===== src/rtl/merge_240hz_if.sv =====
// merge_240hz_if: received byte stream in, decoded 240 Hz / 60 Hz samples out.
// The byte source (UART RX side) is the master; the decoder is the slave.
interface merge_240hz_if #(
  parameter int UART_BIT_WIDTH  = 8,
  parameter int FRAME_BIT_WIDTH = 32,
  parameter int POSTI_BIT_WIDTH = 16
);
  logic [UART_BIT_WIDTH-1:0]  iData;
  logic                       iValid;
  logic                       oSubValid;
  logic [FRAME_BIT_WIDTH-1:0] oSubFrame;
  logic [POSTI_BIT_WIDTH-1:0] oSubPosti;
  logic                       oValid;
  logic [FRAME_BIT_WIDTH-1:0] oFrame;
  logic [POSTI_BIT_WIDTH+1:0] oPosti;
  logic                       oSeqErr;
  logic                       oTimeout;

  modport master (
    output iData, iValid,
    input  oSubValid, oSubFrame, oSubPosti,
    input  oValid, oFrame, oPosti, oSeqErr, oTimeout
  );

  modport slave (
    input  iData, iValid,
    output oSubValid, oSubFrame, oSubPosti,
    output oValid, oFrame, oPosti, oSeqErr, oTimeout
  );
endinterface


===== src/rtl/merge_240hz.sv =====
// merge_240hz: hunts for the header byte in the UART byte stream, reassembles
// each sub-packet (frame field + signed position quotient) into a 240 Hz sample,
// and merges every in-order run of sub-indices 0..3 into one 60 Hz sample.
module merge_240hz #(
  parameter int                        UART_BIT_WIDTH  = 8,
  parameter logic [UART_BIT_WIDTH-1:0] HEADER          = 8'hFF,
  parameter int                        FRAME_BIT_WIDTH = 32,
  parameter int                        POSTI_BIT_WIDTH = 16,
  parameter int                        TIMEOUT         = 1024
) (
  input logic          clk,
  input logic          rst,
  merge_240hz_if.slave bus
);

  localparam int FRAME_BYTES = FRAME_BIT_WIDTH / UART_BIT_WIDTH;
  localparam int POSTI_BYTES = POSTI_BIT_WIDTH / UART_BIT_WIDTH;
  localparam int MAX_BYTES   = (FRAME_BYTES > POSTI_BYTES) ? FRAME_BYTES : POSTI_BYTES;
  localparam int CNT_W       = $clog2(MAX_BYTES + 1);
  localparam int IDLE_W      = $clog2(TIMEOUT + 1);
  localparam int SUM_W       = POSTI_BIT_WIDTH + 2;

  localparam logic [CNT_W-1:0]  FRAME_LAST = CNT_W'(FRAME_BYTES - 1);
  localparam logic [CNT_W-1:0]  POSTI_LAST = CNT_W'(POSTI_BYTES - 1);
  localparam logic [IDLE_W-1:0] IDLE_LAST  = IDLE_W'(TIMEOUT - 1);

  typedef enum logic [1:0] {
    ST_HUNT,
    ST_FRAME,
    ST_POSTI
  } state_t;

  state_t r_state;
  state_t w_stateNext;

  logic [CNT_W-1:0]           r_cnt;
  logic [IDLE_W-1:0]          r_idle;
  logic [FRAME_BIT_WIDTH-1:0] r_frame;
  logic [POSTI_BIT_WIDTH-1:0] r_posti;

  logic [1:0]                 r_exp;
  logic [FRAME_BIT_WIDTH-1:0] r_gbase;
  logic [SUM_W-1:0]           r_acc;

  logic                       r_subValid;
  logic [FRAME_BIT_WIDTH-1:0] r_subFrame;
  logic [POSTI_BIT_WIDTH-1:0] r_subPosti;
  logic                       r_valid;
  logic [FRAME_BIT_WIDTH-1:0] r_oFrame;
  logic [SUM_W-1:0]           r_oPosti;
  logic                       r_seqErr;
  logic                       r_timeout;

  logic                       w_accept;
  logic                       w_isHeader;
  logic                       w_idleLast;
  logic                       w_complete;
  logic                       w_timeoutHit;
  logic [POSTI_BIT_WIDTH-1:0] w_postiFull;
  logic [SUM_W-1:0]           w_postiExt;
  logic [1:0]                 w_idx;
  logic [FRAME_BIT_WIDTH-1:0] w_base;
  logic                       w_inOrder;
  logic [SUM_W-1:0]           w_sum;

  assign w_accept   = bus.iValid;
  assign w_isHeader = (bus.iData == HEADER);
  assign w_idleLast = !w_accept && (r_idle == IDLE_LAST);

  // Position value as it will look once the byte on iData is shifted in;
  // on the final position byte this is the complete quotient.
  assign w_postiFull = {bus.iData, r_posti[POSTI_BIT_WIDTH-1:UART_BIT_WIDTH]};
  assign w_postiExt  = {{2{w_postiFull[POSTI_BIT_WIDTH-1]}}, w_postiFull};

  // The frame field is already fully assembled while position bytes arrive.
  assign w_idx     = r_frame[1:0];
  assign w_base    = r_frame >> 2;
  assign w_inOrder = (w_idx == r_exp) && ((w_idx == 2'd0) || (w_base == r_gbase));
  assign w_sum     = ((w_idx == 2'd0) ? SUM_W'(0) : r_acc) + w_postiExt;

  // Parser state register.
  always_ff @(posedge clk) begin
    if (rst) begin
      r_state <= ST_HUNT;
    end else begin
      r_state <= w_stateNext;
    end
  end

  // Parser next-state: header hunt, frame bytes, position bytes, idle abort.
  always_comb begin
    w_stateNext  = r_state;
    w_complete   = 1'b0;
    w_timeoutHit = 1'b0;
    case (r_state)
      ST_HUNT: begin
        if (w_accept && w_isHeader) begin
          w_stateNext = ST_FRAME;
        end
      end
      ST_FRAME: begin
        if (w_accept) begin
          if (r_cnt == FRAME_LAST) begin
            w_stateNext = ST_POSTI;
          end
        end else if (w_idleLast) begin
          w_stateNext  = ST_HUNT;
          w_timeoutHit = 1'b1;
        end
      end
      ST_POSTI: begin
        if (w_accept) begin
          if (r_cnt == POSTI_LAST) begin
            w_stateNext = ST_HUNT;
            w_complete  = 1'b1;
          end
        end else if (w_idleLast) begin
          w_stateNext  = ST_HUNT;
          w_timeoutHit = 1'b1;
        end
      end
      default: begin
        w_stateNext = ST_HUNT;
      end
    endcase
  end

  // Byte counter and inter-byte idle counter for the sub-packet in flight.
  always_ff @(posedge clk) begin
    if (rst) begin
      r_cnt  <= '0;
      r_idle <= '0;
    end else begin
      if ((r_state == ST_HUNT) || w_timeoutHit || w_complete) begin
        r_cnt <= '0;
      end else if (w_accept) begin
        if ((r_state == ST_FRAME) && (r_cnt == FRAME_LAST)) begin
          r_cnt <= '0;
        end else begin
          r_cnt <= r_cnt + CNT_W'(1);
        end
      end

      if ((r_state == ST_HUNT) || w_accept || w_timeoutHit) begin
        r_idle <= '0;
      end else begin
        r_idle <= r_idle + IDLE_W'(1);
      end
    end
  end

  // Payload shift registers, least significant byte arrives first.
  always_ff @(posedge clk) begin
    if (rst) begin
      r_frame <= '0;
      r_posti <= '0;
    end else begin
      if ((r_state == ST_FRAME) && w_accept) begin
        r_frame <= {bus.iData, r_frame[FRAME_BIT_WIDTH-1:UART_BIT_WIDTH]};
      end
      if ((r_state == ST_POSTI) && w_accept) begin
        r_posti <= w_postiFull;
      end
    end
  end

  // Sub-packet outputs and the four-packet group merger.
  always_ff @(posedge clk) begin
    if (rst) begin
      r_exp      <= '0;
      r_gbase    <= '0;
      r_acc      <= '0;
      r_subValid <= 1'b0;
      r_subFrame <= '0;
      r_subPosti <= '0;
      r_valid    <= 1'b0;
      r_oFrame   <= '0;
      r_oPosti   <= '0;
      r_seqErr   <= 1'b0;
      r_timeout  <= 1'b0;
    end else begin
      r_subValid <= 1'b0;
      r_valid    <= 1'b0;
      r_seqErr   <= 1'b0;
      r_timeout  <= w_timeoutHit;

      if (w_timeoutHit) begin
        r_exp <= '0;
        r_acc <= '0;
      end else if (w_complete) begin
        r_subValid <= 1'b1;
        r_subFrame <= r_frame;
        r_subPosti <= w_postiFull;
        if (w_inOrder) begin
          r_acc   <= w_sum;
          r_gbase <= w_base;
          if (w_idx == 2'd3) begin
            r_exp    <= '0;
            r_valid  <= 1'b1;
            r_oFrame <= w_base;
            r_oPosti <= w_sum;
          end else begin
            r_exp <= r_exp + 2'd1;
          end
        end else begin
          r_seqErr <= 1'b1;
          if (w_idx == 2'd0) begin
            r_acc   <= w_postiExt;
            r_gbase <= w_base;
            r_exp   <= 2'd1;
          end else begin
            r_exp <= '0;
            r_acc <= '0;
          end
        end
      end
    end
  end

  assign bus.oSubValid = r_subValid;
  assign bus.oSubFrame = r_subFrame;
  assign bus.oSubPosti = r_subPosti;
  assign bus.oValid    = r_valid;
  assign bus.oFrame    = r_oFrame;
  assign bus.oPosti    = r_oPosti;
  assign bus.oSeqErr   = r_seqErr;
  assign bus.oTimeout  = r_timeout;

endmodule


===== src/flat_wrapper.sv =====
// flat-port wrapper written by rule: the top's interface ports become plain ports
module merge_240hz_flat 
#(
  parameter int                        UART_BIT_WIDTH  = 8,
  parameter logic [UART_BIT_WIDTH-1:0] HEADER          = 8'hFF,
  parameter int                        FRAME_BIT_WIDTH = 32,
  parameter int                        POSTI_BIT_WIDTH = 16,
  parameter int                        TIMEOUT         = 1024
)
  (clk, rst, bus_iData, bus_iValid, bus_oSubValid, bus_oSubFrame, bus_oSubPosti, bus_oValid, bus_oFrame, bus_oPosti, bus_oSeqErr, bus_oTimeout);
  merge_240hz_if #(.UART_BIT_WIDTH(UART_BIT_WIDTH), .FRAME_BIT_WIDTH(FRAME_BIT_WIDTH), .POSTI_BIT_WIDTH(POSTI_BIT_WIDTH)) bus_i ();
  input logic clk;
  input logic rst;
  input wire logic [$bits(bus_i.iData)-1:0] bus_iData;
  input wire logic [$bits(bus_i.iValid)-1:0] bus_iValid;
  output wire logic [$bits(bus_i.oSubValid)-1:0] bus_oSubValid;
  output wire logic [$bits(bus_i.oSubFrame)-1:0] bus_oSubFrame;
  output wire logic [$bits(bus_i.oSubPosti)-1:0] bus_oSubPosti;
  output wire logic [$bits(bus_i.oValid)-1:0] bus_oValid;
  output wire logic [$bits(bus_i.oFrame)-1:0] bus_oFrame;
  output wire logic [$bits(bus_i.oPosti)-1:0] bus_oPosti;
  output wire logic [$bits(bus_i.oSeqErr)-1:0] bus_oSeqErr;
  output wire logic [$bits(bus_i.oTimeout)-1:0] bus_oTimeout;
  assign bus_i.iData = bus_iData;
  assign bus_i.iValid = bus_iValid;
  assign bus_oSubValid = bus_i.oSubValid;
  assign bus_oSubFrame = bus_i.oSubFrame;
  assign bus_oSubPosti = bus_i.oSubPosti;
  assign bus_oValid = bus_i.oValid;
  assign bus_oFrame = bus_i.oFrame;
  assign bus_oPosti = bus_i.oPosti;
  assign bus_oSeqErr = bus_i.oSeqErr;
  assign bus_oTimeout = bus_i.oTimeout;
  merge_240hz #(.UART_BIT_WIDTH(UART_BIT_WIDTH), .HEADER(HEADER), .FRAME_BIT_WIDTH(FRAME_BIT_WIDTH), .POSTI_BIT_WIDTH(POSTI_BIT_WIDTH), .TIMEOUT(TIMEOUT)) u_core (.clk(clk), .rst(rst), .bus(bus_i));
endmodule

===== config.mk =====
export PLATFORM = ihp-sg13g2
export DESIGN_NAME = merge_240hz_flat
export DESIGN_NICKNAME = d
export VERILOG_FILES = /design/src/rtl/merge_240hz_if.sv /design/src/rtl/merge_240hz.sv /design/src/flat_wrapper.sv
export SDC_FILE = /design/constraint.sdc
export NUM_CORES = 1
export LEC_CHECK = 0
export BUFFER_PORTS_ARGS = -buffer_cell sg13g2_buf_4
export CELL_PAD_IN_SITES_DETAIL_PLACEMENT = 1
export CELL_PAD_IN_SITES_GLOBAL_PLACEMENT = 2
export CORE_MARGIN = 22
export CORE_UTILIZATION = 39
export CTS_CLUSTER_SIZE = 6
export DETAILED_ROUTE_END_ITERATION = 7
export PLACE_DENSITY_LB_ADDON = 0.25
export SYNTH_ARGS = -nofsm -noshare
export SYNTH_HDL_FRONTEND = slang
export SYNTH_SLANG_ARGS = --single-unit

===== constraint.sdc =====
create_clock -name clk -period 2 [get_ports clk]
set_input_delay 0.1 -clock clk [delete_from_list [all_inputs] [get_ports clk]]
set_output_delay 0.1 -clock clk [all_outputs]
set_load 0.02 [all_outputs]

# == Word-level counts from Yosys, hierarchy flattened ==
# Cells that the tools add are included.
# totals
register_bits,216
out_inout_bits,102
word_cells,85
in_bits,11
# op_classes
reduce_logical,25
n_mux,25
eq_ne,12
addsub,4
bitwise,3
# op_table
cell,n
32-bit two-way mux,2
18-bit two-way mux,3
30-bit by 32-bit equality test with 1-bit output,1
18-bit adder,1
2-bit two-way mux,8
"11-bit by 1-bit adder with 11-bit output, second input constant",1
"11-bit by 10-bit equality test with 1-bit output, second input constant",1
1-bit two-way mux,10
"8-bit equality test, second input constant",1
2-bit OR reduction,4
1-bit logical AND,6
"3-bit by 2-bit inequality test with 1-bit output, second input constant",2
2-bit case mux with 3 select lines,1
3-bit AND reduction,2
1-bit logical OR,5
"2-bit equality test, second input constant",2
2-bit logical NOT,2
4-bit AND reduction,1
4-bit OR reduction,1
"3-bit by 1-bit adder with 3-bit output, second input constant",1
"3-bit by 1-bit equality test with 1-bit output, second input constant",1
"3-bit by 2-bit equality test with 1-bit output, second input constant",1
3-bit two-way mux,1
1-bit inverter,3
8 further kinds,8

# == Logic depth before layout (Yosys ltp) ==
# Gate-level depths: netlist of the first run.
# logic_depth
ltp_word,8
mapped_depth,14

# == Worst setup path before layout of the first run ==
# Ideal clock, no wire load.
# synth_timing
kind,reg2reg
from,register u_core.r_frame[0]
to,register u_core.r_acc[16]
stages_incl_launch_ff,14
t_required_ps,1862
arrival_ps,1596
synth_period_minus_slack_ps,1734
setup_slack_ps,266
cell_sequence,dfrbpq_1 buf_8 or2_1 buf_8 and3_1 a221oi_1 nor4_1 a221oi_1 buf_2 o21ai_1 and4_1 nor4_2 nand3_1 a221oi_1
# synth_between
elab_chain_cells,4
word_cells_on_any_way,8
classes_between,add/sub: 1; eq/ne: 1; mux: 3; reduce/logical: 3
# synth_lines
item,line_no,rtl
from (decl),merge_240hz.sv:38,logic [FRAME_BIT_WIDTH-1:0] r_frame;
from (signal assigned),merge_240hz.sv:159,"r_frame <= {bus.iData, r_frame[FRAME_BIT_WIDTH-1:UART_BIT_WIDTH]};"
2-bit logical NOT,"merge_240hz.sv:78, merge_240hz.sv:79, merge_240hz.sv:207",
18-bit two-way mux or 1-bit logical OR (tied branches),"merge_240hz.sv:79, merge_240hz.sv:78",
18-bit adder or 1-bit logical AND (tied branches),"merge_240hz.sv:79, merge_240hz.sv:78",
18-bit two-way mux *,merge_240hz.sv:194,if (w_inOrder) begin
to (signal assigned),merge_240hz.sv:195,r_acc <= w_sum;
to (signal assigned),merge_240hz.sv:208,r_acc <= w_postiExt;
to (decl),merge_240hz.sv:43,logic [SUM_W-1:0] r_acc;
# Mark *: on every way between the ends. The rest lies on a longest branch, timed or not.
# A chain may end at the register's enable or synchronous reset.

# == Final worst setup path of the first run ==
# layout_timing
from,register u_core.r_acc[3]
to,register u_core.r_acc[13]
# layout_between
elab_chain_cells,3
# layout_lines
item,line_no,rtl
18-bit two-way mux,merge_240hz.sv:79,assign w_sum = ((w_idx == 2'd0) ? SUM_W'(0) : r_acc) + w_postiExt;
18-bit adder,merge_240hz.sv:79,
18-bit two-way mux,merge_240hz.sv:194,
# Every way passes these cells.

==> impl_summary.log, run 1 <==
INFO  metric final_core_utilization = 0.504
INFO  metric comb_power_share = 0.017
INFO  metric ff2ff_path_depth = 11
INFO  metric routed_wl = 46.6 mm
INFO  metric critPathMaxFanout = 5
INFO  metric grtUsagemetal3 = 0.125
INFO  metric synthesis.area_per_instance = ~15 um2
INFO  metric h-tree-depth = 3
INFO  metric drt_iter0_markers = a little under 400
INFO  metric antenna-diode-count = 0
INFO  metric worstReg2RegEnd = u_core.r_acc[13]
INFO  metric leakagePower = between 1500 and 2000 nW
INFO  metric clock_tree.root_cell = buf_8
INFO  metric cts.clk_slew.worst_paths = 0.02 ns
INFO  metric cp.arrival = around 2.0 ns
INFO  metric dpl.hpwl = 36.2 mm
INFO  metric hold_path_end = u_core.r_posti[14]
INFO  metric ant_nets = 0
INFO  metric grt_setup_unrepaired = yes
INFO  metric largest_area_contributor_in_the_netlist = dfrbpq_1
INFO  metric finalCriticalPeriod = 1.87 ns
INFO  metric rr_startpoint = u_core.r_acc[3]
INFO  metric detailedRoute.firstPassIterationCount = 4
INFO  metric setup_violations = 0
INFO  metric whs_path_depth = 3
INFO  metric grt_use_metal2 = 0.228
INFO  metric finalClockSkew = 0.0143 ns
INFO  metric avgViaCountPerCell = 5.58
INFO  metric power.ir.vdd_worst = 0.0410 V
INFO  metric die_x = between 200 and 300 um
INFO  metric post_synth_instance_area = 0.0195 mm2
INFO  metric fin_crit_sh = 0.937
INFO  metric grtUsagemetal4 = 0.000241
INFO  metric port_buffers = between 100 and 150
INFO  metric clkLatencyLatePin = 0.31 ns
INFO  metric synth-seq-area-share = 0.516
INFO  metric ys_seq_elements = 206
INFO  metric run_status = completed
INFO  metric post_synth_most_frequent_cells = nand2_1, dfrbpq_1, a21oi_1
INFO  metric final_hold_viol_count = 0
INFO  metric routability_driven_placement_congestion_ratio = just over 0.5
INFO  metric number_of_global_route_vias_before_repair = about 10,000
INFO  metric grt_antenna_before_repair = 0
INFO  metric synth_top_cell_area_share = 0.516
INFO  metric yosys.cell_types.count = 33
INFO  metric drive_gt1_frac = 0.128
INFO  metric criticalPathCategory = reg -> reg
INFO  metric switching_power = 1.59 mW
INFO  metric globalRouteTotalUtil = 0.0853
INFO  metric routed-via-count = around 9,400
INFO  metric chipHeight = 268 um
INFO  metric die_area = 0.0717 mm2
INFO  metric power.switching_fraction = 0.153
INFO  metric finalMaxSlewViolations = 0
INFO  metric detail_route.drc_violations = 0
INFO  metric area_growth = 28.8%
INFO  metric rows = 59
INFO  metric fanout_violations = 0
INFO  metric cp_data_required_time = 2.17 ns
INFO  metric io_pins = 113
INFO  metric worst-slew-pin-transition = about 0.45 ns
INFO  metric busiest_layer = Metal2
INFO  metric power_frac_seq = 0.535
INFO  metric grt_first_pass_wirelength = 71.9 mm
INFO  metric final_net_count = 1,694
INFO  metric grt.overflow.total = 0
INFO  metric detail_route.wl_per_cell = roughly 28 um
INFO  metric synth_cells = 1,265
INFO  metric clock_power_frac = 0.448
INFO  metric internal_power = a little under 9 mW
INFO  metric clock_sink_count = around 210
INFO  metric ff2ff_setup_slack = 0.13 ns
INFO  metric tritoncts = done
INFO  metric p_per_area = 415 mW/mm2
INFO  metric placeableCoreArea = about 0.050 mm2
INFO  metric setup.worst_path.end_class = flip-flop
INFO  metric post_route_hold_slack = between 0.01 and 0.015 ns
INFO  metric initial_core_util = 0.392
INFO  metric grt_max_degree = 9
INFO  metric cap_viol_max_count = 0
INFO  metric synth_ff_type = dfrbpq_1
INFO  metric hold_start = bus_iData[6]
INFO  metric tap-cell-count = 0
INFO  metric tritoncts.num_buffers = 44
INFO  metric min-delay-path-class = in -> reg
INFO  metric worst_slew_margin_rel = 0.822
INFO  metric synthTopCellsByArea = dfrbpq_1, nand2_1, a21oi_1
INFO  metric ys_warn_count = 1
INFO  metric max_freq = 0.534 GHz
INFO  metric synth.most_common_cell = nand2_1
INFO  metric critical_path.startpoint_type = flip-flop
INFO  metric cts_max_path_buffers = 3
==> through the flow <==
stage	instances	setup slack, ns	TNS [ns]	power [mW]	cell area (um2)
floorplan	1471	0.266	0	5.74	21000
global placement	1626	0.00249	0	5.79	22900
detailed placement	1627	-0.109	-0.866	5.80	22900
CTS	1678	0.00714	0	10.5	25000
global route	1687	-0.0198	-0.0721	10.7	25200
finish	1687	0.127	0	10.4	25200
==> area by class of cell <==
class / count / area, um2
inverter: 20 / 111
fill: 3423 / 24700
sequential: 206 / 10100
tie: 208 / 1510
clock buffer: 49 / 2030
multi-input combinational: 900 / 8190
clock inverter: 1 / 10.9
timing repair buffer: 303 / 3200
==> registers in the layout, summed over array words and instances (netlist names) <==
register,cells
u_core.bus.oSubFrame,32
u_core.r_frame,32
u_core.bus.oFrame,30
u_core.r_gbase,30
u_core.bus.oPosti,18
u_core.r_acc,18
u_core.bus.oSubPosti,16
u_core.r_idle,11
u_core.r_posti,8
u_core.r_cnt,3
u_core.r_exp,2
u_core.r_state,2
u_core.bus.oSeqErr,1
u_core.bus.oSubValid,1
u_core.bus.oTimeout,1
u_core.bus.oValid,1
==> how the worst max path moves through the flow <==
stage,from,endpoint,slack (ns),cells past startpoint
4_1_cts,u_core.r_frame[28],u_core.bus.oFrame[24],0.007,13
6_report,u_core.r_acc[3],u_core.r_acc[13],0.13,11
5_1_grt,u_core.r_posti[9],u_core.r_acc[16],-0.02,11
2_1_floorplan,u_core.r_frame[0],u_core.r_acc[16],0.27,13
3_5_place_dp,u_core.r_frame[3],u_core.bus.oFrame[24],-0.11,13
3_3_place_gp,u_core.r_frame[3],u_core.bus.oPosti[7],0.002,12
==> per-layer routing <==
metal	part of all wire	wire length [um]
Metal5	0	0
Metal4	0.016	745
Metal3	0.41	19000
Metal2	0.58	26800
==> cells by family after synthesis <==
kind of cell / synth area share
xor gates and xnor gates: 0.0557
AOI/OAI and AO/OA: 0.135
muxes: 0.00371
other: 0.000743
and+or+nand+nor: 0.220
DFF: 0.516
buffers and inverters: 0.0683
==> repair_timing <==
action,in CTS,in global routing
endpoints found under the setup margin,27,97
endpoints found under the hold margin,1,0
hold buffers,1,0
pin swaps,1,23
gates resized for setup,3,24
setup buffers,0,9
==> critical path, stage by stage (launching register included) <==
cell,delay [ns]
dfrbpq_1,0.23
nand2_1,0.08
a221oi_1,0.22
nor4_2,0.12
nor3_1,0.10
buf_2,0.12
o21ai_1,0.08
nor4_2,0.19
a21oi_2,0.13
mux2_1,0.20
xnor2_1,0.12
a221oi_1,0.15
==> power groups by stage <==
stage          Combinational (mW)  Sequential, mW  Clock, mW
5_1_grt                     0.201            5.58       4.88
6_report                    0.177            5.58       4.68
3_5_place_dp                0.168            5.63          0
4_1_cts                     0.169            5.58       4.73
3_3_place_gp                0.167            5.63          0
2_1_floorplan               0.111            5.63          0
==> placed cells by master, fill, tap and decap left out, types with 9 or more instances in the layout <==
| cell | count |
|---|---|
| a21oi_1 | 187 |
| a221oi_1 | 15 |
| a22oi_1 | 10 |
| and2_1 | 14 |
| buf_1 | 163 |
| buf_16 | 40 |
| buf_2 | 14 |
| buf_4 | 118 |
| buf_8 | 16 |
| dfrbpq_1 | 199 |
| inv_1 | 19 |
| nand2_1 | 353 |
| nand3_1 | 17 |
| nor2_1 | 71 |
| nor3_1 | 24 |
| nor4_1 | 9 |
| nor4_2 | 10 |
| o21ai_1 | 55 |
| tiehi | 206 |
| xnor2_1 | 40 |
| xor2_1 | 35 |
Power figures use the tool's default switching activity.
==> run 2, diff against run 1 <==
--- a/config.mk
+++ b/config.mk
@@ -6,7 +6,7 @@
 export NUM_CORES = 1
 export LEC_CHECK = 0
 export BUFFER_PORTS_ARGS = -buffer_cell sg13g2_buf_4
-export CELL_PAD_IN_SITES_DETAIL_PLACEMENT = 1
+export CELL_PAD_IN_SITES_DETAIL_PLACEMENT = 0
 export CELL_PAD_IN_SITES_GLOBAL_PLACEMENT = 2
 export CORE_MARGIN = 22
 export CORE_UTILIZATION = 39
==> impl_summary.log, run 2 (synthesis gave the netlist of run 1 again) <==
INFO  metric critical_path.startpoint_type = flip-flop
INFO  metric number_of_global_route_vias_before_repair = 9,577 (-4.6%)
INFO  metric dpl.hpwl = 34.3 mm (-5.4%)
INFO  metric power_frac_seq = 0.535 (about the same)
INFO  metric final_design_area_no_fill = 0.0252 mm2 (unchanged)
INFO  metric cap_viol_max_count = 0 (unchanged)
INFO  metric critPathBufInv = 1 (unchanged)
INFO  metric worst_slew_margin_rel = 0.832 (+0.00986)
INFO  metric internal_power = 8.85 mW (about the same)
INFO  metric setup_total_negative_slack = 0 ns (unchanged)
INFO  metric initial_core_util = 0.392 (unchanged)
INFO  metric placeableCoreArea = 0.0499 mm2 (unchanged)
INFO  metric tritoncts = done
INFO  metric numPlacedInstances = 1,627 (unchanged)
INFO  metric final_core_utilization = 0.504 (unchanged)
INFO  metric dpl_worst_slack = -0.0950 ns (+0.0145 ns)
INFO  metric clock_power_frac = 0.448 (about the same)
INFO  metric run_status = completed
INFO  metric power.ir.vdd_worst = 0.0289 V (-30%)
INFO  metric drive_gt1_frac = 0.129 (+0.00142)
INFO  metric hold_start = bus_iData[6]
INFO  metric die_x = 268 um (unchanged)
INFO  metric placed_inst_area = 0.0229 mm2 (unchanged)
INFO  metric cp_data_required_time = 2.16 ns (about the same)
INFO  metric io_pins = 113 (unchanged)
INFO  metric detail_route.drc_violations = 0 (unchanged)
INFO  metric worstReg2RegEnd = u_core.r_acc[16]
INFO  metric routed_wl = 44.1 mm (-5.3%)
INFO  metric switching_power = 1.58 mW (-1.0%)
INFO  metric cts_max_path_buffers = 3 (unchanged)
INFO  metric rr_startpoint = u_core.r_acc[7]
INFO  metric routed-via-count = 9,194 (-2.4%)
INFO  metric fanout_violations = 0 (unchanged)
INFO  metric critPathMaxFanout = 6 (+1)
INFO  metric grt_antenna_before_repair = 0 (unchanged)
INFO  metric final_hold_viol_count = 0 (unchanged)
INFO  metric fin_crit_sh = 0.926 (-0.0104)
INFO  metric max_freq = 0.540 GHz (+1.1%)
INFO  metric min-delay-path-class = in -> reg
INFO  metric finish.cell_count_without_fillers = 1,684 (-0.18%)
INFO  metric grt_first_pass_wirelength = 68.0 mm (-5.5%)
INFO  metric finalMaxSlewViolations = 0 (unchanged)
INFO  metric post_route_hold_slack = 0.0358 ns (+0.0233 ns)
INFO  metric ff2ff_setup_slack = 0.15 ns (+0.02 ns)
INFO  metric ff2ff_path_depth = 11 (unchanged)
INFO  metric cts.clk_slew.worst_paths = 0.03 ns (about the same)
INFO  metric final_total_power = 10.4 mW (-0.15%)
INFO  metric clock_tree.root_cell = buf_8
INFO  metric leakagePower = 1670 nW (+8.8%)
INFO  metric chipHeight = 268 um (unchanged)
INFO  metric power.switching_fraction = 0.151 (-0.00133)
INFO  metric globalRouteTotalUtil = 0.0808 (-0.00453)
INFO  metric rows = 59 (unchanged)
INFO  metric critical-path-max-stage-delay = 0.25 ns (+0.02 ns)
INFO  metric mostFrequentLayoutCells = nand2_1, tiehi, dfrbpq_1
INFO  metric worst-slew-pin-transition = 0.420 ns (-0.0247 ns)
INFO  metric worst_slack = 0.148 ns (+0.0208 ns)
INFO  metric tritoncts.num_buffers = 44 (unchanged)
INFO  metric setup.worst_path.end_class = flip-flop
INFO  metric antenna-diode-count = 0 (unchanged)
INFO  metric drt_iter0_markers = 415 (+5.6%)
INFO  metric setup_violations = 0 (unchanged)
INFO  metric crit_cells = 11 (unchanged)
INFO  metric critical_path.startpoint = u_core.r_acc[7]
INFO  metric port_buffers = 110 (unchanged)
INFO  metric clkLatencyLatePin = 0.30 ns (about the same)
INFO  metric comb_power_share = 0.017 (about the same)
INFO  metric tap-cell-count = 0 (unchanged)
INFO  metric grt.overflow.total = 0 (unchanged)
INFO  metric cp.arrival = 2.02 ns (-0.02 ns)
INFO  metric final_net_count = 1,691 (-0.18%)
INFO  metric worst_path_slowest_cell = dfrbpq_1
INFO  metric detailedRoute.firstPassIterationCount = 4 (unchanged)
INFO  metric setup.worst_path.end = u_core.r_acc[16]
INFO  metric routability_driven_placement_congestion_ratio = 0.503 (unchanged)
INFO  metric finalClockSkew = 0.0124 ns (-0.00191 ns)
INFO  metric detail_route.wl_per_cell = 26.2 um (-5.1%)
INFO  metric grt_max_degree = 9 (unchanged)
INFO  metric crit_chain = xor2_1 -> and4_1 -> a21o_1 -> a21o_1 -> a221oi_1 -> buf_2 -> o21ai_1 -> a22oi_1 -> nor4_2 -> nand3_1 -> a221oi_1
INFO  metric p_per_area = 415 mW/mm2 (-0.15%)
INFO  metric clock_sink_count = 206 (unchanged)
INFO  metric h-tree-depth = 3 (unchanged)
INFO  metric layout_commonest_cell = nand2_1
INFO  metric finalCriticalPeriod = 1.85 ns (-0.0208 ns)
INFO  metric area_growth = 28.8% (unchanged)
INFO  metric die_area = 0.0717 mm2 (unchanged)
INFO  metric criticalPathCategory = reg -> reg
INFO  metric ant_nets = 0 (unchanged)
INFO  metric avgViaCountPerCell = 5.46 (-2.2%)
INFO  metric critical-path-top-delay-family = compound AO/OA/AOI/OAI gates
## run 2: layer usage
metal	share of wire	routed length, um	global-route usage	up-vias
Metal1	-	-	-	4962
Metal2	0.56	24600	0.207	4102
Metal3	0.43	18800	0.125	128
Metal4	0.015	659	0	2
Metal5	0.00068	30	0	-
## run 2: power by group through the flow
stage / Sequential, mW / Combinational, mW / Clock, mW
2_1_floorplan: 5.63 / 0.111 / 0
3_3_place_gp: 5.63 / 0.167 / 0
3_5_place_dp: 5.63 / 0.167 / 0
4_1_cts: 5.58 / 0.169 / 4.72
5_1_grt: 5.58 / 0.199 / 4.90
6_report: 5.58 / 0.174 / 4.67
## run 2: worst min path at each step
stage / to / slack, ns / cells past startpoint
3_3_place_gp: u_core.r_idle[0] / 0.29 / 1
5_1_grt: u_core.bus.oSubPosti[14] / 0.004 / 3
6_report: u_core.bus.oSubPosti[14] / 0.04 / 3
3_5_place_dp: u_core.r_idle[0] / 0.29 / 1
2_1_floorplan: u_core.r_idle[0] / 0.27 / 1
4_1_cts: u_core.r_posti[10] / 0.007 / 3
## run 2: area by class of cell
class | count | area, um2
timing repair buffer | 300 | 3200
inverter | 20 | 109
sequential | 206 | 10100
multi-input combinational | 900 | 8200
clock buffer | 49 | 2030
clock inverter | 1 | 10.9
tie | 208 | 1510
fill | 2961 | 24700
## run 2: worst reg2reg max path, delay by kind of cell (launching register included)
family / cells / stage delay [ns]
AOI/OAI and AO/OA: 6 / 0.70
xor gates and xnor gates: 1 / 0.18
and+or+nand+nor: 3 / 0.45
buffers and inverters: 1 / 0.12
DFF: 1 / 0.25
## run 2: timing repair
action	4_1_cts	5_1_grt
gates resized for setup	4	23
pin swaps	3	20
setup buffers	0	6
hold buffers	1	0
hold endpoints to repair	1	0
endpoints found under the setup margin	29	104
==> run 3, diff against run 2 <==
--- a/config.mk
+++ b/config.mk
@@ -13,6 +13,7 @@
 export CTS_CLUSTER_SIZE = 6
 export DETAILED_ROUTE_END_ITERATION = 7
 export PLACE_DENSITY_LB_ADDON = 0.25
+export REMOVE_ABC_BUFFERS = 1
 export SYNTH_ARGS = -nofsm -noshare
 export SYNTH_HDL_FRONTEND = slang
 export SYNTH_SLANG_ARGS = --single-unit
==> impl_summary.log, run 3 (synthesis gave the netlist of run 1 again) <==
INFO  metric rows = 59 (unchanged)
INFO  metric chipHeight = 268 um (unchanged)
INFO  metric busiest_layer = Metal2
INFO  metric clock_sink_count = 206 (unchanged)
INFO  metric placed_inst_area = 0.0233 mm2 (+1.6%)
INFO  metric p_per_area = 407 mW/mm2 (-1.8%)
INFO  metric final_design_area_no_fill = 0.0256 mm2 (+1.7%)
INFO  metric internal_power = 8.85 mW (about the same)
INFO  metric ff2ff_path_depth = 14 (+3)
INFO  metric wl_metal2 = 22.9 mm (-7.1%)
INFO  metric tap-cell-count = 0 (unchanged)
INFO  metric grt_max_degree = 9 (unchanged)
INFO  metric metal3_wirelength = 19.1 mm (+1.2%)
INFO  metric critical_path.startpoint_type = flip-flop
INFO  metric power.switching_fraction = 0.150 (-0.00124)
INFO  metric grt_use_metal2 = 0.191 (-0.0164)
INFO  metric finalClockSkew = 0.0106 ns (-0.00186 ns)
INFO  metric criticalPathCategory = reg -> reg
INFO  metric cp.arrival = 2.09 ns (+0.07 ns)
INFO  metric comb_power_share = 0.017 (about the same)
INFO  metric setup.worst_path.end = u_core.r_acc[16]
INFO  metric grtUsagemetal4 = 0 (unchanged)
INFO  metric setup_total_negative_slack = 0 ns (unchanged)
INFO  metric cts_max_path_buffers = 3 (unchanged)
INFO  metric clock_power_frac = 0.447 (about the same)
INFO  metric leakagePower = 1650 nW (-1.4%)
INFO  metric critical-path-max-stage-delay = 0.20 ns (-0.05 ns)
INFO  metric initial_core_util = 0.392 (unchanged)
INFO  metric worst_slew_margin_rel = 0.794 (-0.0387)
INFO  metric cap_viol_max_count = 0 (unchanged)
INFO  metric worst_path_slowest_cell = dfrbpq_2
INFO  metric tritoncts.num_buffers = 44 (unchanged)
INFO  metric mostFrequentLayoutCells = nand2_1, tiehi, dfrbpq_1
INFO  metric drive_gt1_frac = 0.127 (-0.00251)
INFO  metric setup_violations = 0 (unchanged)
INFO  metric grt_first_pass_wirelength = 66.6 mm (-2.0%)
INFO  metric critPathBufInv = 4 (+3)
INFO  metric final_net_count = 1,740 (+2.9%)
INFO  metric crit_cells = 14 (+3)
INFO  metric dpl.hpwl = 33.1 mm (-3.4%)
INFO  metric critPathMaxFanout = 8 (+2)
INFO  metric finalMaxSlewViolations = 0 (unchanged)
INFO  metric tritoncts = done
INFO  metric critical_path.startpoint = u_core.r_frame[1]
INFO  metric antenna-diode-count = 0 (unchanged)
INFO  metric final_hold_viol_count = 0 (unchanged)
INFO  metric grtUsagemetal3 = 0.128 (+0.00272)
INFO  metric fill_cells = 2,952 (-0.30%)
INFO  metric area_growth = 30.9%
INFO  metric routed_wl = 42.5 mm (-3.7%)
INFO  metric fin_crit_sh = 0.967 (+0.0406)
INFO  metric h-tree-depth = 3 (unchanged)
INFO  metric power.ir.vdd_worst = 0.0165 V (-43%)
INFO  metric ant_nets = 0 (unchanged)
INFO  metric drt_iter0_markers = 416 (+0.24%)
INFO  metric run_status = completed
INFO  metric die_area = 0.0717 mm2 (unchanged)
INFO  metric cp_data_required_time = 2.16 ns (about the same)
INFO  metric detail_route.drc_violations = 0 (unchanged)
INFO  metric avgViaCountPerCell = 5.42 (-0.66%)
INFO  metric port_buffers = 110 (unchanged)
INFO  metric worst-slew-pin-transition = 0.517 ns (+0.0971 ns)
INFO  metric detailedRoute.firstPassIterationCount = 5 (+1)
INFO  metric grt_antenna_before_repair = 0 (unchanged)
INFO  metric routed-via-count = 9,399 (+2.2%)
INFO  metric rr_startpoint = u_core.r_frame[1]
INFO  metric ff2ff_setup_slack = 0.07 ns (-0.08 ns)
INFO  metric routability_driven_placement_congestion_ratio = 0.507 (+0.80%)
INFO  metric wl_metal4 = 560 um (-15%)
INFO  metric io_pins = 113 (unchanged)
INFO  metric max_freq = 0.517 GHz (-4.2%)
INFO  metric die_x = 268 um (unchanged)
INFO  metric switching_power = 1.56 mW (-0.92%)
INFO  metric grt.overflow.total = 0 (unchanged)
INFO  metric clkLatencyLatePin = 0.31 ns (about the same)
INFO  metric placeableCoreArea = 0.0499 mm2 (unchanged)
INFO  metric setup.worst_path.end_class = flip-flop
INFO  metric detail_route.wl_per_cell = 24.5 um (-6.4%)
INFO  metric power_frac_seq = 0.536 (about the same)
INFO  metric grt_setup_unrepaired = yes
INFO  metric cts.clk_slew.worst_paths = 0.02 ns (about the same)
INFO  metric fanout_violations = 0 (unchanged)
INFO  metric globalRouteTotalUtil = 0.0780 (-0.00283)
INFO  metric area.sequential = 0.0101 mm2 (about the same)
INFO  metric worstReg2RegEnd = u_core.r_acc[16]
INFO  metric layout_commonest_cell = nand2_1
INFO  metric crit_chain = or2_1 -> buf_8 -> and2_1 -> o21ai_1 -> buf_1 -> nor2_2 -> a221oi_1 -> buf_2 -> o21ai_1 -> buf_1 -> and4_1 -> nor4_2 -> nand3_1 -> a221oi_1
INFO  metric multiInputGateArea = 0.00821 mm2 (+0.11%)
INFO  metric critical-path-top-delay-family = simple AND/OR/NAND/NOR gates
INFO  metric min-delay-path-class = in -> reg
INFO  metric finalCriticalPeriod = 1.93 ns (+0.0812 ns)
INFO  metric number_of_global_route_vias_before_repair = 9,951 (+3.9%)
INFO  metric clock_tree.root_cell = buf_8
-- run 3: changes by cell type in the layout (fill, tap and decap cells not counted), sizes merged --
cell / before / now
dlygate4sd3: 1 / 3
buf: 348 / 395
-- run 3: how the worst min path moves through the flow --
stage                 startpoint                       to  slack (ns)  cells after the start
floorplan                    rst     u_core.bus.oFrame[0]        0.15                      1
global placement             rst  u_core.bus.oSubPosti[1]        0.24                      2
detailed placement           rst  u_core.bus.oSubPosti[1]        0.26                      2
CTS                 bus_iData[0]        u_core.r_posti[8]        0.02                      3
global route        bus_iData[0]        u_core.r_posti[8]        0.02                      3
finish              bus_iData[0]        u_core.r_posti[8]        0.04                      3
-- run 3: area by class of cell --
cell class / count / share of cell area
clock inverter: 1 / 0.000426
clock buffer: 49 / 0.0792
timing repair buffer: 349 / 0.141
tie: 208 / 0.0590
sequential: 206 / 0.395
inverter: 20 / 0.00426
multi-input combinational: 900 / 0.321
-- run 3: power by group through the flow --
stage	clock network [mW]	registers [mW]	logic, mW
after floorplan	0	5.63	0.0695
after global placement	0	5.63	0.171
after detailed placement	0	5.63	0.170
after CTS	4.72	5.58	0.174
after global routing	4.88	5.58	0.206
final	4.65	5.58	0.180
-- run 3: timing repair --
item	4_1_cts	5_1_grt
pin swaps	3	16
resized for setup	3	22
endpoints found under the hold margin	4	0
endpoints found under the setup margin	69	81
hold buffers	3	0
setup buffers	1	8
-- run 3: routing by layer --
layer / share of wire / vias up
Metal5: 0 / -
Metal4: 0.013 / 0
Metal3: 0.45 / 112
Metal2: 0.54 / 4236
Metal1: - / 5051
-- run 3: worst reg2reg max path: stages (launching register included) --
cell and delay (ns):
dfrbpq_2 0.20, or2_1 0.15, buf_8 0.10, and2_1 0.07
o21ai_1 0.14, buf_1 0.12, nor2_2 0.03, a221oi_1 0.14
buf_2 0.13, o21ai_1 0.08, buf_1 0.09, and4_1 0.09
nor4_2 0.18, nand3_1 0.13, a221oi_1 0.14
-- run 3: stage by stage --
step | hold slack [ns] | std cells | setup WS [ns] | total power [mW] | utilization
finish | 0.0360 | 1733 | 0.0665 | 10.4 | 0.513
global route | 0.0181 | 1733 | -0.0561 | 10.7 | 0.513
floorplan | 0.153 | 1334 | -2.09 | 5.70 | -
CTS | 0.0198 | 1725 | 0.0314 | 10.5 | 0.509
global placement | 0.244 | 1671 | -0.0903 | 5.80 | 0.466
detailed placement | 0.256 | 1671 | -0.135 | 5.80 | 0.466
